`config.mk`:
```
export PLATFORM = ihp-sg13g2
export DESIGN_NAME = output_buffer
export DESIGN_NICKNAME = d
export VERILOG_FILES = /design/src/rtl/output_buffer_pkg.sv /design/src/rtl/output_buffer_mem.sv /design/src/rtl/output_buffer.sv
export SDC_FILE = /design/constraint.sdc
export NUM_CORES = 1
export LEC_CHECK = 0
export BUFFER_PORTS_ARGS = -buffer_cell sg13g2_buf_4
export CORE_ASPECT_RATIO = 1.75
export CORE_UTILIZATION = 52
export DETAILED_ROUTE_END_ITERATION = 8
export GPL_TIMING_DRIVEN = 0
export PLACE_DENSITY = 0.77
export SLEW_MARGIN = 25
export SYNTH_ARGS = -nofsm -noshare
export SYNTH_HDL_FRONTEND = slang
export SYNTH_SLANG_ARGS = --single-unit
```
`constraint.sdc`:
```
create_clock -name clk -period 1.1 [get_ports clk]
set_input_delay 0.055 -clock clk [delete_from_list [all_inputs] [get_ports clk]]
set_output_delay 0.055 -clock clk [all_outputs]
set_load 0.05 [all_outputs]
```
`src/rtl/output_buffer_pkg.sv`:
```
// Shared types for the output buffer: handshake FSM state encodings and
// default sizing.
package output_buffer_pkg;

  localparam int DW_DEFAULT    = 16;
  localparam int DEPTH_DEFAULT = 4;

  typedef enum logic {
    U_IDLE = 1'b0,
    U_ACK  = 1'b1
  } u_state_e;

  typedef enum logic [1:0] {
    D_IDLE = 2'd0,
    D_REQ  = 2'd1,
    D_WAIT = 2'd2
  } d_state_e;

endpackage

```
`src/rtl/output_buffer_mem.sv`:
```
// DEPTH x DW storage: one synchronous write port, one combinational read port.
// Storage is intentionally not reset; occupancy tracking guards every read.
module output_buffer_mem #(
  parameter  int DW    = 16,
  parameter  int DEPTH = 4,
  localparam int AW    = $clog2(DEPTH)
) (
  input  logic          clk,
  input  logic          we_i,
  input  logic [AW-1:0] wr_addr_i,
  input  logic [DW-1:0] wr_data_i,
  input  logic [AW-1:0] rd_addr_i,
  output logic [DW-1:0] rd_data_o
);

  logic [DW-1:0] mem_q [DEPTH];

  always_ff @(posedge clk) begin
    if (we_i) begin
      mem_q[wr_addr_i] <= wr_data_i;
    end
  end

  assign rd_data_o = mem_q[rd_addr_i];

endmodule

```
`src/rtl/output_buffer.sv`:
```
// Elastic FIFO between the control unit and the output unit, with a 4-phase
// req/ack handshake on each side and registered status outputs.
module output_buffer
  import output_buffer_pkg::*;
#(
  parameter  int DW    = DW_DEFAULT,
  parameter  int DEPTH = DEPTH_DEFAULT,
  localparam int AW    = $clog2(DEPTH)
) (
  input  logic          clk,
  input  logic          rst_b,
  input  logic          cu_req,
  input  logic [DW-1:0] cu_data,
  output logic          cu_ack,
  output logic          out_req,
  output logic [DW-1:0] out_data,
  input  logic          out_ack,
  output logic [AW:0]   count,
  output logic          full,
  output logic          empty,
  output u_state_e      u_state_o,
  output d_state_e      d_state_o
);

  // Handshake (both sides, 4-phase): the requester raises req with data stable,
  // the responder raises ack, the requester drops req, the responder drops ack.
  // One value moves per full cycle; a value is pushed when cu_ack rises and
  // popped on the edge out_ack is first seen high while out_req is up.

  localparam logic [AW:0] FULL_CNT = (AW+1)'(DEPTH);

  u_state_e      u_state_q, u_state_d;
  d_state_e      d_state_q, d_state_d;
  logic          cu_ack_q, cu_ack_d;
  logic          out_req_q, out_req_d;
  logic [DW-1:0] out_data_q, out_data_d;
  logic [AW-1:0] wr_ptr_q, wr_ptr_d;
  logic [AW-1:0] rd_ptr_q, rd_ptr_d;
  logic [AW:0]   count_q, count_d;
  logic          full_q, full_d;
  logic          empty_q, empty_d;
  logic          push, pop;
  logic [DW-1:0] rd_data;

  output_buffer_mem #(
    .DW    (DW),
    .DEPTH (DEPTH)
  ) u_mem (
    .clk       (clk),
    .we_i      (push),
    .wr_addr_i (wr_ptr_q),
    .wr_data_i (cu_data),
    .rd_addr_i (rd_ptr_q),
    .rd_data_o (rd_data)
  );

  always_comb begin
    u_state_d = u_state_q;
    cu_ack_d  = cu_ack_q;
    push      = 1'b0;
    case (u_state_q)
      U_IDLE: begin
        if (cu_req && !full_q) begin
          push      = 1'b1;
          cu_ack_d  = 1'b1;
          u_state_d = U_ACK;
        end
      end
      U_ACK: begin
        if (!cu_req) begin
          cu_ack_d  = 1'b0;
          u_state_d = U_IDLE;
        end
      end
    endcase
  end

  // D_WAIT absorbs an out_ack that lingers after out_req falls.
  always_comb begin
    d_state_d  = d_state_q;
    out_req_d  = out_req_q;
    out_data_d = out_data_q;
    pop        = 1'b0;
    case (d_state_q)
      D_IDLE: begin
        if (!empty_q && !out_ack) begin
          out_req_d  = 1'b1;
          out_data_d = rd_data;
          d_state_d  = D_REQ;
        end
      end
      D_REQ: begin
        if (out_ack) begin
          out_req_d = 1'b0;
          pop       = 1'b1;
          d_state_d = D_WAIT;
        end
      end
      D_WAIT: begin
        if (!out_ack) begin
          d_state_d = D_IDLE;
        end
      end
      default: d_state_d = D_IDLE;
    endcase
  end

  always_comb begin
    wr_ptr_d = push ? wr_ptr_q + 1'b1 : wr_ptr_q;
    rd_ptr_d = pop  ? rd_ptr_q + 1'b1 : rd_ptr_q;
    case ({push, pop})
      2'b10:   count_d = count_q + 1'b1;
      2'b01:   count_d = count_q - 1'b1;
      default: count_d = count_q;
    endcase
    full_d  = (count_d == FULL_CNT);
    empty_d = (count_d == '0);
  end

  always_ff @(posedge clk) begin
    if (!rst_b) begin
      u_state_q  <= U_IDLE;
      d_state_q  <= D_IDLE;
      cu_ack_q   <= 1'b0;
      out_req_q  <= 1'b0;
      out_data_q <= '0;
      wr_ptr_q   <= '0;
      rd_ptr_q   <= '0;
      count_q    <= '0;
      full_q     <= 1'b0;
      empty_q    <= 1'b1;
    end else begin
      u_state_q  <= u_state_d;
      d_state_q  <= d_state_d;
      cu_ack_q   <= cu_ack_d;
      out_req_q  <= out_req_d;
      out_data_q <= out_data_d;
      wr_ptr_q   <= wr_ptr_d;
      rd_ptr_q   <= rd_ptr_d;
      count_q    <= count_d;
      full_q     <= full_d;
      empty_q    <= empty_d;
    end
  end

  assign cu_ack    = cu_ack_q;
  assign out_req   = out_req_q;
  assign out_data  = out_data_q;
  assign count     = count_q;
  assign full      = full_q;
  assign empty     = empty_q;
  assign u_state_o = u_state_q;
  assign d_state_o = d_state_q;

endmodule

```
Yosys cells after proc, flatten, opt, wreduce, memory -nomap -nowiden
Memories as Yosys holds them, arrays and structs flattened. A register that Yosys moved wholly into a read port is not among the register bits.
Index checks and enable logic that the tools add are counted.
- $add $sub $neg: 4
- equality and inequality tests: 10
- bitwise operators: 1
- reduce and logical (&&, ||, !) cells: 13
- multiplexer cells: 19
- operators by type and width (cell ; count):
    1-bit 2-to-1 mux ; 11
    2-bit != test (second input constant) ; 5
    2-bit 2-to-1 mux ; 3
    1-bit case mux with 2 select lines ; 3
    2-bit case mux with 3 select lines ; 1
    3-bit case mux with 2 select lines ; 1
    3-bit AND reduction ; 2
    2-bit by 1-bit adder with 2-bit output (second input constant) ; 2
    2-bit by 1-bit equality test with 1-bit output (second input constant) ; 2
    2-bit equality test (second input constant) ; 2
    1-bit logical NOT ; 4
    2-bit AND reduction ; 2
    3-bit by 1-bit adder with 3-bit output (second input constant) ; 1
    3-bit equality test (second input constant) ; 1
    3-bit logical NOT ; 1
    3-bit by 1-bit subtractor with 3-bit output (second input constant) ; 1
    1-bit logical AND ; 2
    2-bit logical NOT ; 1
    2-bit nonzero test ; 1
    1-bit NOT ; 1
- RAM bits: 64
- memories kept: 1
- output and inout port bits: 26
- bits of input ports: 20
- logic and storage cells: 57
- bits in registers: 14
- memories (name ; words ; bits a word ; rd ports ; clocked after Yosys merged registers in ; wr ports ; line ; source):
    u_mem.mem_q ; 4 ; 16 ; 1 ; 1 ; 1 ; output_buffer_mem.sv:16 ; logic [DW-1:0] mem_q [DEPTH];

Depth between registers and ports, before layout
Gate-level depths: netlist of the first run.
- depth after elaboration: 7
- mapped depth: 8
- gate-level depth less buffers: 5

Modules after synthesis
Synthesis of the first run repeated with hierarchy kept, for this count alone.
- cells, all modules: 299
- area total of the unflattened synthesis: 7767.4 sq um
- by module, submodules not included (module ; instances ; cells an instance ; area an instance (sq um) ; sequential area each (sq um)):
    output_buffer_mem ; 1 ; 161 ; 5142.0 ; 3135.3
    output_buffer ; 1 ; 138 ; 2625.4 ; 1469.7

Worst setup path after synthesis of the first run
OpenSTA, ideal clock, no wires.
- kind: reg2reg
- start point: register u_state_q, in the netlist u_state_o
- end point: memory u_mem.mem_q[0][10]
- slack: -149 ps
- clock period less this slack: 1249 ps
- data required time: 978 ps
- arrival: 1128 ps
- stages on the path, launching flop included: 9
- setup time: 122 ps
- path buffers: 3
- path through: dfrbpq_1 nor2b_2 and2_1 buf_8 nor2b_2 nor2b_2 buf_8 buf_16 mux2_1
- longest elaborated chain between the ends: 3
- ends and longest elaborated chain (what ; line ; source):
    start, declared ; output_buffer.sv:32 ; u_state_e u_state_q, u_state_d;
    start signal, assigned ; output_buffer.sv:133 ; u_state_q <= u_state_d;
    1-bit 2-to-1 mux ; output_buffer.sv:61 ; case (u_state_q)
    1-bit 2-to-1 mux ; output_buffer_mem.sv:19 ; if (we_i) begin
    1-bit 2-to-1 mux (not written as such) ; output_buffer_mem.sv:20 ; mem_q[wr_addr_i] <= wr_data_i;
    end, declared ; output_buffer_mem.sv:16 ;
No other way between the ends.

Worst setup path after layout of the first run
- start point: register u_state_q, in the netlist u_state_o
- end point: memory u_mem.mem_q[0][4]
Same word-level chain as after synthesis.

==> impl_metrics.toml, run 1 <==
[critical_path]
path_buf_inv = 2
path_class = "flop to flop"
worst-r2r-cell-count = 7
crit_arrival_ns = 1.34
rr_endpoint = "u_mem.mem_q[0][4]$_DFFE_PP_"
cpPeakStageDelay_ns = 0.19
critPathCaptureType = "flop"
critPathMostFrequentCell = "nor2b_2"
crit_slowest_cell = "dfrbpq_2"
r2r_start = "u_state_o$_SDFF_PN0_"
start_kind = "flop"
crit_family = "simple AND/OR/NAND/NOR gates"
crit_path_max_fanout = 6
rrSetupSlack_ns = -0.06
cp_cell_sequence = "nor2b_2 -> and2_2 -> nor2b_2 -> nor2b_2 -> buf_8 -> buf_4 -> mux2_1"
crit_required_ns = 1.27

[power_and_ir_drop]
p_leak_uw = 0.341
max-vdd-ir-drop_v = 0.00761
powerDensity_nw_per_um2 = 983

[cells_and_area]
most-common-layout-cells = "94 x tiehi, 89 x dfrbpq_1, 58 x mux2_1, 49 x buf_4, 30 x buf_1"
antennaDiodeCount = 0
final_util_pct = 74.3
layout_commonest_cell = "tiehi"
fillers = 563
areaGrowthSynthToFinish_pct = 40.4
drive_gt1_share_pct = 21.3
finalNetCount = 529

[route]
vias_per_cell = 5.46
wl_metal2_um = 8290
firstDrtPassIters = 4
avgRoutedWirePerCell_um = 25.9
ant_nets = 0
detail_route.iter0.violations = 131
dr_wl_metal3_um = 4940
wl_metal4_um = 306
vias = 2851
wirelength_um = 13500
drc = 0

[min_path]
holdPathEnd = "cu_ack$_SDFFE_PN0P_"
hold_path_class = "input pin to flop"
hp-start = "cu_req"
min_path_cells = 6

[synth]
ys_top_cells_by_area = "dfrbpq_1 60%, mux2_1 14%, mux4_1 7.9%"
synthCells = 303
synth_top_cell_area_share_pct = 59.8
synth_seq_cells = 94
synth_cell_types = 32
synth_area_um2 = 7700
yosysTopAreaCell = "dfrbpq_1"
yosysSeqAreaShare_pct = 59.8
syn_avg_cell_area_um2 = 25.4
yosys_warnings = 1

[clocking]
cts-htree-levels = 4
numCtsBuffers = 17
clkSlewWorstSetupHoldPaths_ns = 0.03
clock-sinks = 94
worstSkewPairLatency_ns = 0.29
cts.path.max_buffers = 2
cts_tree = "built"
cts_root_buffer = "buf_8"

[global_route]
overflow = 0
grt_usage_pct = 7.74
grt_pass1_wl_um = 20600
grt_start_max_net_pins = 17
antenna_found_initial = 0
grt_pass1_vias = 2964

[die]
nWellTaps = 0
io_pins = 46
num_rows = 42
core_um2 = 14600
die-area_um2 = 24900
start_util_pct = 52.9
die_y_um = 196
die_x_um = 127

[timing]
slew_viol_final = 0
drv_fanout = 1
setup_tns_ns = -1.21
setup_ws_ns = -0.0619
fin_worst_skew_ns = 0.00666
fin_crit_ns = 1.16
fmaxAchievable_mhz = 861
post-route-period-util_pct = 106
rsz0062_at_grt = "yes"
finalHoldViolations = 0
finalSetupViolations = 26
worst_pin_slew_ns = 0.205
relSlewSlack_pct = 91.8

[placement]
gp_congestion = 0.457
dp_hpwl_um = 9530
portBuffers = 45

[run_status]
violations = "max-fanout violations, negative setup slack"
status = "finished with violations"

[job]
cap_violations = 0
==> cell usage after synthesis, drive strengths merged <==
cell	n
a21o	1
a21oi	20
and2	2
and3	1
buf	19
dfrbpq	94
inv	6
mux2	64
mux4	16
nand2	18
nand2b	16
nand3	5
nand3b	1
nand4	2
nor2	13
nor2b	5
nor3	2
nor4	2
o21ai	5
or2	1
tiehi	1
xnor2	5
xor2	4
==> worst max-delay path by stage <==
stage / end / slack, ns / cells after the start / start
5_1_grt: u_mem.mem_q[0][15]$_DFFE_PP_ / -0.14 / 8 / u_state_o$_SDFF_PN0_
6_report: u_mem.mem_q[0][4]$_DFFE_PP_ / -0.06 / 7 / u_state_o$_SDFF_PN0_
4_1_cts: u_mem.mem_q[0][9]$_DFFE_PP_ / -0.08 / 8 / u_state_o$_SDFF_PN0_
2_1_floorplan: u_mem.mem_q[0][10]$_DFFE_PP_ / -0.08 / 8 / u_state_o$_SDFF_PN0_
3_5_place_dp: u_mem.mem_q[1][0]$_DFFE_PP_ / -0.50 / 8 / u_state_o$_SDFF_PN0_
3_3_place_gp: u_mem.mem_q[1][11]$_DFFE_PP_ / -0.20 / 7 / u_state_o$_SDFF_PN0_
==> repair_timing <==
action,in CTS,in global routing
gates cloned,0,0
hold buffers,20,0
setup buffers,14,5
hold endpoints to repair,70,0
resized for setup,33,15
setup endpoints to repair,75,74
pin swaps,3,3
==> layer usage <==
metal | part of all wire, % | vias to the layer above | track usage [%]
Metal3 | 37 | 55 | 10.3
Metal5 | 0 | - | 0
Metal2 | 61 | 1293 | 21.8
Metal4 | 2.3 | 0 | 0
Metal1 | - | 1503 | -
==> through the flow <==
step	total power [uW]	cell area (um^2)	cells	setup WS (ns)	hold slack [ns]
floorplan	6800	8380	396	-0.0791	0.116
global placement	7100	9030	441	-0.196	0.208
detailed placement	7170	9120	453	-0.501	0.214
CTS	10600	10600	517	-0.0796	0.160
global route	11000	10800	522	-0.138	0.235
finish	10600	10800	522	-0.0619	0.231
==> power by group <==
group / internal, uW / switching (uW) / total (uW)
logic: 809 / 484 / 1290
clock network: 2310 / 1050 / 3370
registers: 5690 / 284 / 5970
total: 8810 / 1820 / 10600
==> flip-flops by register name, indices dropped and copies added (netlist names) <==
| signal | flops |
|---|---|
| empty | 1 |
| rd_ptr_q | 2 |
| d_state_o | 2 |
| u_state_o | 1 |
| full | 1 |
| out_req | 1 |
| count | 3 |
| u_mem.mem_q | 64 |
| cu_ack | 1 |
| wr_ptr_q | 2 |
| out_data | 16 |
==> cell type report <==
cell class	count	area [um^2]	area share [%]
clock inverter	2	10.9	0.101
multi-input combinational	183	2760	25.5
buffer	17	337	3.12
clock buffer	30	844	7.80
tie	94	682	6.31
inverter	6	32.7	0.302
timing repair buffer	96	1530	14.2
sequential	94	4610	42.7
==> worst min-delay path, delay by kind of cell <==
kind	cells	cell delay [ns]
AND/OR/NAND/NOR	2	0.20
buffers and inverters	3	0.19
AO/OA/AOI/OAI	1	0.05
==> logic make-up after synthesis <==
group / share of synthesized area (%)
flops: 59.8
mux: 23.1
simple gates: 7.85
compound gates: 3.11
buf+inv: 4.29
xor+xnor: 1.70
other cells: 0.0943
No activity file was read; power rests on OpenSTA's default activity.
==> run 2, diff against run 1 <==
--- a/config.mk
+++ b/config.mk
@@ -5,8 +5,9 @@
 export SDC_FILE = /design/constraint.sdc
 export NUM_CORES = 1
 export LEC_CHECK = 0
+export ABC_AREA = 1
 export BUFFER_PORTS_ARGS = -buffer_cell sg13g2_buf_4
-export CORE_ASPECT_RATIO = 1.75
+export CORE_ASPECT_RATIO = 0.75
 export CORE_UTILIZATION = 52
 export DETAILED_ROUTE_END_ITERATION = 8
 export GPL_TIMING_DRIVEN = 0
==> impl_metrics.toml, run 2 <==
[global_route]
grt_pass1_wl_um = 26900
grt_usage_pct = 9.80
grt_start_max_net_pins = 17
antenna_found_initial = 0
overflow = 0
grt_pass1_vias = 3848

[cells_and_area]
largest_reg_flops = 64
layout_commonest_cell = "tiehi"
most-common-layout-cells = "94 x tiehi, 89 x dfrbpq_1, 81 x o21ai_1, 53 x buf_4, 53 x buf_1"
fin_cells = 703
finalNetCount = 710
drive_gt1_share_pct = 23.3
top_register = "u_mem.mem_q"
areaGrowthSynthToFinish_pct = 51.9
antennaDiodeCount = 0

[synth]
synth_seq_cells = 94
synth_cell_types = 25
ys.flop_type = "dfrbpq_1"
ys_top_cells_by_count = "94 x dfrbpq_1, 81 x o21ai_1, 76 x nand2_1"
synth_top_cell_area_share_pct = 59.7
synthCells = 446
yosysSeqAreaShare_pct = 59.7
yosys_warnings = 1
syn_avg_cell_area_um2 = 17.3
yosysTopAreaCell = "dfrbpq_1"
ys_top_cells_by_area = "dfrbpq_1 60%, o21ai_1 9.5%, nand2_1 7.2%"
synth.most_common_cell = "dfrbpq_1"
synth_area_um2 = 7710

[power_and_ir_drop]
sw_frac_of_total_pct = 20.8
powerDensity_nw_per_um2 = 924
switchingPower_uw = 2260
power_frac_clock_pct = 31.8
power.combinational.fraction_pct = 14.3
max-vdd-ir-drop_v = 0.0131
power.internal_uw = 8570
power_frac_seq_pct = 53.9
p_leak_uw = 0.290

[route]
firstDrtPassIters = 5
wirelength_um = 20900
vias_per_cell = 5.96
drc = 0
vias = 4192
ant_nets = 0
dr_wl_metal3_um = 8730
wl_metal4_um = 1640
avgRoutedWirePerCell_um = 29.7
detail_route.iter0.violations = 351
wl_metal2_um = 10500

[critical_path]
crit_start = "d_state_o[1]$_SDFFE_PN0P_"
crit_arrival_ns = 1.39
r2r_start = "d_state_o[1]$_SDFFE_PN0P_"
critPathMostFrequentCell = "nand2_1"
cp_cell_sequence = "inv_1 -> nor2b_2 -> buf_2 -> inv_4 -> nand2_1 -> nand2_1 -> xnor2_1 -> buf_1 -> nor2_1"
rrSetupSlack_ns = -0.12
cpPeakStageDelay_ns = 0.21
crit_required_ns = 1.27
crit_slowest_cell = "dfrbpq_2"
critPathCaptureType = "flop"
worst-r2r-cell-count = 9
crit_path_max_fanout = 6
path_class = "flop to flop"
rr_endpoint = "count[0]$_SDFF_PN0_"
start_kind = "flop"

[die]
nWellTaps = 0
die-area_um2 = 24700
io_pins = 46
die_y_um = 140
start_util_pct = 53.9
core_um2 = 14300
die_x_um = 176
num_rows = 27

[timing]
post-route-period-util_pct = 111
worst_pin_slew_ns = 0.221
finalHoldViolations = 0
setup_ws_ns = -0.116
drv_fanout = 1
finalSetupViolations = 30
slew_viol_final = 0
rsz0062_at_grt = "yes"
relSlewSlack_pct = 91.2
fmaxAchievable_mhz = 823
fin_worst_skew_ns = 0.00697
fin_crit_ns = 1.22
setup_tns_ns = -0.732

[run_status]
violations = "max-fanout violations, negative setup slack"
status = "finished with violations"

[min_path]
hp-start = "cu_data[2]"
holdPathEnd = "u_mem.mem_q[3][2]$_DFFE_PP_"
hold_path_class = "input pin to flop"
min_path_cells = 3

[clocking]
numCtsBuffers = 17
cts_root_buffer = "buf_8"
clock-sinks = 94
clkSlewWorstSetupHoldPaths_ns = 0.03
cts.path.max_buffers = 2
cts-htree-levels = 4
worstSkewPairLatency_ns = 0.30
cts_tree = "built"

[job]
cap_violations = 0

[placement]
portBuffers = 45
placed_cells = 610
gp_congestion = 0.455
dp_hpwl_um = 12000
==> run 2: what timing repair did <==
item                       in CTS  in global routing
hold endpoints to repair       37                  2
hold buffers                   18                  1
pin swaps                      10                 18
setup endpoints to repair      84                 82
gates resized for setup        55                 82
setup buffers                  12                 36
==> run 2: cell type report <==
cell class | instances | area [um^2]
timing repair buffer | 133 | 2130
fill | 460 | 2590
clock inverter | 2 | 10.9
sequential | 94 | 4610
buffer | 26 | 466
multi-input combinational | 277 | 2690
inverter | 47 | 274
clock buffer | 30 | 844
tie | 94 | 682
==> run 2: kinds of logic (layout without fill, tap and decap cells) <==
| logic type | after synthesis | after routing | share of synthesized area [%] |
|---|---|---|---|
| XOR/XNOR | 2 | 2 | 0.377 |
| flip-flops | 94 | 94 | 59.7 |
| AO/OA/AOI/OAI | 133 | 133 | 16.0 |
| AND/OR/NAND/NOR | 126 | 126 | 13.3 |
| other | 1 | 94 | 0.0941 |
| buffers and inverters | 74 | 238 | 6.71 |
| multiplexers | 16 | 16 | 3.77 |
==> run 2: worst max-delay path: cells and delay by family, from the launching register on <==
family	cells	cell delay, ns
xor+xnor	1	0.16
buf+inv	4	0.31
simple gates	4	0.39
flops	1	0.21
==> run 2: power groups by stage <==
stage          sequential [uW]  clock [uW]  combinational [uW]
3_3_place_gp              5790           0                1110
4_1_cts                   5780        3410                1290
2_1_floorplan             5890           0                 658
3_5_place_dp              5810           0                1180
5_1_grt                   5880        3570                1670
6_report                  5840        3440                1550
==> run 2: metrics by stage <==
stage / setup WS [ns] / utilization [%] / total power, uW / hold WS [ns] / cell area, um^2
2_1_floorplan: -0.00358 / - / 6550 / 0.116 / 8390
4_1_cts: -0.00154 / 75.0 / 10500 / -0.0230 / 10700
3_3_place_gp: -0.130 / 63.2 / 6900 / 0.207 / 9040
6_report: -0.116 / 81.9 / 10800 / 0.00510 / 11700
5_1_grt: -0.169 / 81.9 / 11100 / 0.0202 / 11700
3_5_place_dp: -0.396 / 64.5 / 6990 / 0.209 / 9230
==> run 2: worst max path at each step <==
| stage | endpoint | slack (ns) | cells after the start |
|---|---|---|---|
| after floorplan | full$_SDFF_PN0_ | -0.004 | 8 |
| after global placement | out_data[15]$_SDFFE_PN0P_ | -0.13 | 6 |
| after detailed placement | out_data[9]$_SDFFE_PN0P_ | -0.40 | 8 |
| after CTS | u_mem.mem_q[0][3]$_DFFE_PP_ | -0.002 | 9 |
| after global routing | count[0]$_SDFF_PN0_ | -0.17 | 10 |
| final | count[0]$_SDFF_PN0_ | -0.12 | 9 |
==> run 2: routing by layer <==
| metal | up-vias | global-route usage, % | part of all wire, % |
|---|---|---|---|
| Metal5 | - | 0 | 0 |
| Metal1 | 1968 | - | - |
| Metal4 | 0 | 0.0186 | 7.8 |
| Metal3 | 253 | 15.6 | 42 |
| Metal2 | 1971 | 24.7 | 50 |
==> run 3, diff against run 2 <==
--- a/config.mk
+++ b/config.mk
@@ -8,10 +8,10 @@
 export ABC_AREA = 1
 export BUFFER_PORTS_ARGS = -buffer_cell sg13g2_buf_4
 export CORE_ASPECT_RATIO = 0.75
-export CORE_UTILIZATION = 52
+export CORE_UTILIZATION = 55
 export DETAILED_ROUTE_END_ITERATION = 8
 export GPL_TIMING_DRIVEN = 0
-export PLACE_DENSITY = 0.77
+export PLACE_DENSITY = 0.78
 export SLEW_MARGIN = 25
 export SYNTH_ARGS = -nofsm -noshare
 export SYNTH_HDL_FRONTEND = slang
==> constraint.sdc (replaced) <==
create_clock -name clk -period 1.2 [get_ports clk]
set_input_delay 0.06 -clock clk [delete_from_list [all_inputs] [get_ports clk]]
set_output_delay 0.06 -clock clk [all_outputs]
set_load 0.05 [all_outputs]
==> impl_metrics.toml, run 3 (synthesis results as in run 2) <==
[critical_path]
crit_slowest_cell = "dfrbpq_2"
crit_start = "rd_ptr_q[0]$_SDFFE_PN0P_"
start_kind = "flop"
crit_arrival_ns = 1.35
cpPeakStageDelay_ns = 0.25
crit_path_max_fanout = 8
r2r_start = "rd_ptr_q[0]$_SDFFE_PN0P_"
path_class = "flop to flop"
crit_required_ns = 1.42
cp_cell_sequence = "buf_2 -> buf_4 -> mux2_1 -> a22oi_1 -> a21oi_1"
critPathCaptureType = "flop"

[route]
avgRoutedWirePerCell_um = 24.6
vias_per_cell = 5.55
drc = 0
firstDrtPassIters = 4
wl_metal2_um = 8000
ant_nets = 0
wirelength_um = 16300
dr_wl_metal3_um = 7620
wl_metal4_um = 505
detail_route.iter0.violations = 211
vias = 3671

[global_route]
grt_start_max_net_pins = 17
grt_usage_pct = 9.35
grt_pass1_wl_um = 24700
overflow = 0
antenna_found_initial = 0
grt_pass1_vias = 3796

[cells_and_area]
most-common-layout-cells = "94 x tiehi, 92 x dfrbpq_1, 81 x o21ai_1, 76 x nand2_1, 64 x buf_4"
antennaDiodeCount = 0
top_register = "u_mem.mem_q"
drive_gt1_share_pct = 16.8
largest_reg_flops = 64
fillers = 556
seqCellArea_um2 = 4610
multi_input_area_um2 = 2580
layout_commonest_cell = "tiehi"
areaGrowthSynthToFinish_pct = 32.3
finalNetCount = 682

[power_and_ir_drop]
power_frac_seq_pct = 64.2
sw_frac_of_total_pct = 19.9
powerDensity_nw_per_um2 = 809
switchingPower_uw = 1650
power.internal_uw = 6600
power_frac_clock_pct = 21.5
max-vdd-ir-drop_v = 0.00894
p_total_uw = 8250
p_leak_uw = 0.273
power.combinational.fraction_pct = 14.3

[timing]
finalHoldViolations = 0
setup_ws_ns = 0.0688
drv_fanout = 1
worst_pin_slew_ns = 0.230
fin_crit_ns = 1.13
slew_viol_final = 0
relSlewSlack_pct = 90.8
rsz0062_at_grt = "yes"
fmaxAchievable_mhz = 884
hold_slack_ns = 0.242
post-route-period-util_pct = 94.3
fin_worst_skew_ns = 0.0135
finalSetupViolations = 0

[clocking]
cts-htree-levels = 4
worstSkewPairLatency_ns = 0.35
cts_root_buffer = "buf_4"
clock-sinks = 94
numCtsBuffers = 17
cts_tree = "built"
cts.path.max_buffers = 2
clkSlewWorstSetupHoldPaths_ns = 0.04

[placement]
gp_congestion = 0.455
dp_hpwl_um = 12400
dp_slack_ns = -0.258
portBuffers = 45

[die]
num_rows = 26
die_y_um = 138
nWellTaps = 0
start_util_pct = 57.6
core_um2 = 13400
die-area_um2 = 23600
io_pins = 46
die_x_um = 172

[run_status]
status = "finished with violations"
violations = "max-fanout violations"

[job]
cap_violations = 0

[min_path]
hold_path_class = "input pin to flop"
hp-start = "out_ack"
-- run 3: cell types whose count changed in the layout (fill, tap and decap cells not counted), sizes merged --
| cell | delta |
|---|---|
| buf | -41 |
-- run 3: per-layer routing --
metal | global-route usage, % | share of wire, % | vias to the layer above
Metal1 | - | - | 1898
Metal2 | 21.1 | 49 | 1647
Metal3 | 16.3 | 47 | 118
Metal4 | 0.0559 | 3.1 | 8
Metal5 | 0.334 | 1.0 | -
-- run 3: critical path, delay by kind of cell, from the launching register on --
kind            cells  cell delay (ns)
buf+inv             2             0.32
flops               1             0.25
compound gates      2             0.25
mux                 1             0.18
-- run 3: layout make-up --
| class | instances | area share, % |
|---|---|---|
| multi-input combinational | 277 | 25.3 |
| clock inverter | 2 | 0.107 |
| buffer | 26 | 2.46 |
| inverter | 47 | 2.60 |
| timing repair buffer | 105 | 13.8 |
| sequential | 94 | 45.2 |
| clock buffer | 17 | 3.84 |
| tie | 94 | 6.69 |
-- run 3: path summary, 6_finish.rpt --
path	slack, ns	cells after the start	end
max	0.07	5	out_data[9]$_SDFFE_PN0P_
max reg2reg	0.07	5	out_data[9]$_SDFFE_PN0P_
min	0.24	3	d_state_o[0]$_SDFFE_PN0P_
min reg2reg	0.29	2	u_mem.mem_q[3][9]$_DFFE_PP_
-- run 3: timing repair --
| item | CTS | global route |
|---|---|---|
| setup buffers | 2 | 13 |
| gates resized for setup | 10 | 30 |
| hold buffers | 19 | 0 |
| pin swaps | 2 | 10 |
| cloned | 0 | 0 |
| setup endpoints to repair | 76 | 73 |
| hold endpoints to repair | 73 | 0 |
-- run 3: through the flow --
stage / util [%] / area, um^2 / cells / TNS, ns
final: 76.1 / 10200 / 662 / 0
after global routing: 76.1 / 10200 / 662 / -0.0491
after CTS: 74.5 / 9980 / 649 / 0
after detailed placement: 68.9 / 9230 / 610 / -13.86
after global placement: 67.5 / 9040 / 584 / -0.114
after floorplan: - / 8390 / 539 / 0
-- run 3: power by group through the flow --
| stage | Clock [uW] | Combinational, uW | Sequential, uW |
|---|---|---|---|
| 2_1_floorplan | 0 | 603 | 5400 |
| 3_3_place_gp | 0 | 1020 | 5300 |
| 3_5_place_dp | 0 | 1080 | 5330 |
| 4_1_cts | 1800 | 1140 | 5290 |
| 5_1_grt | 1910 | 1290 | 5340 |
| 6_report | 1780 | 1180 | 5290 |
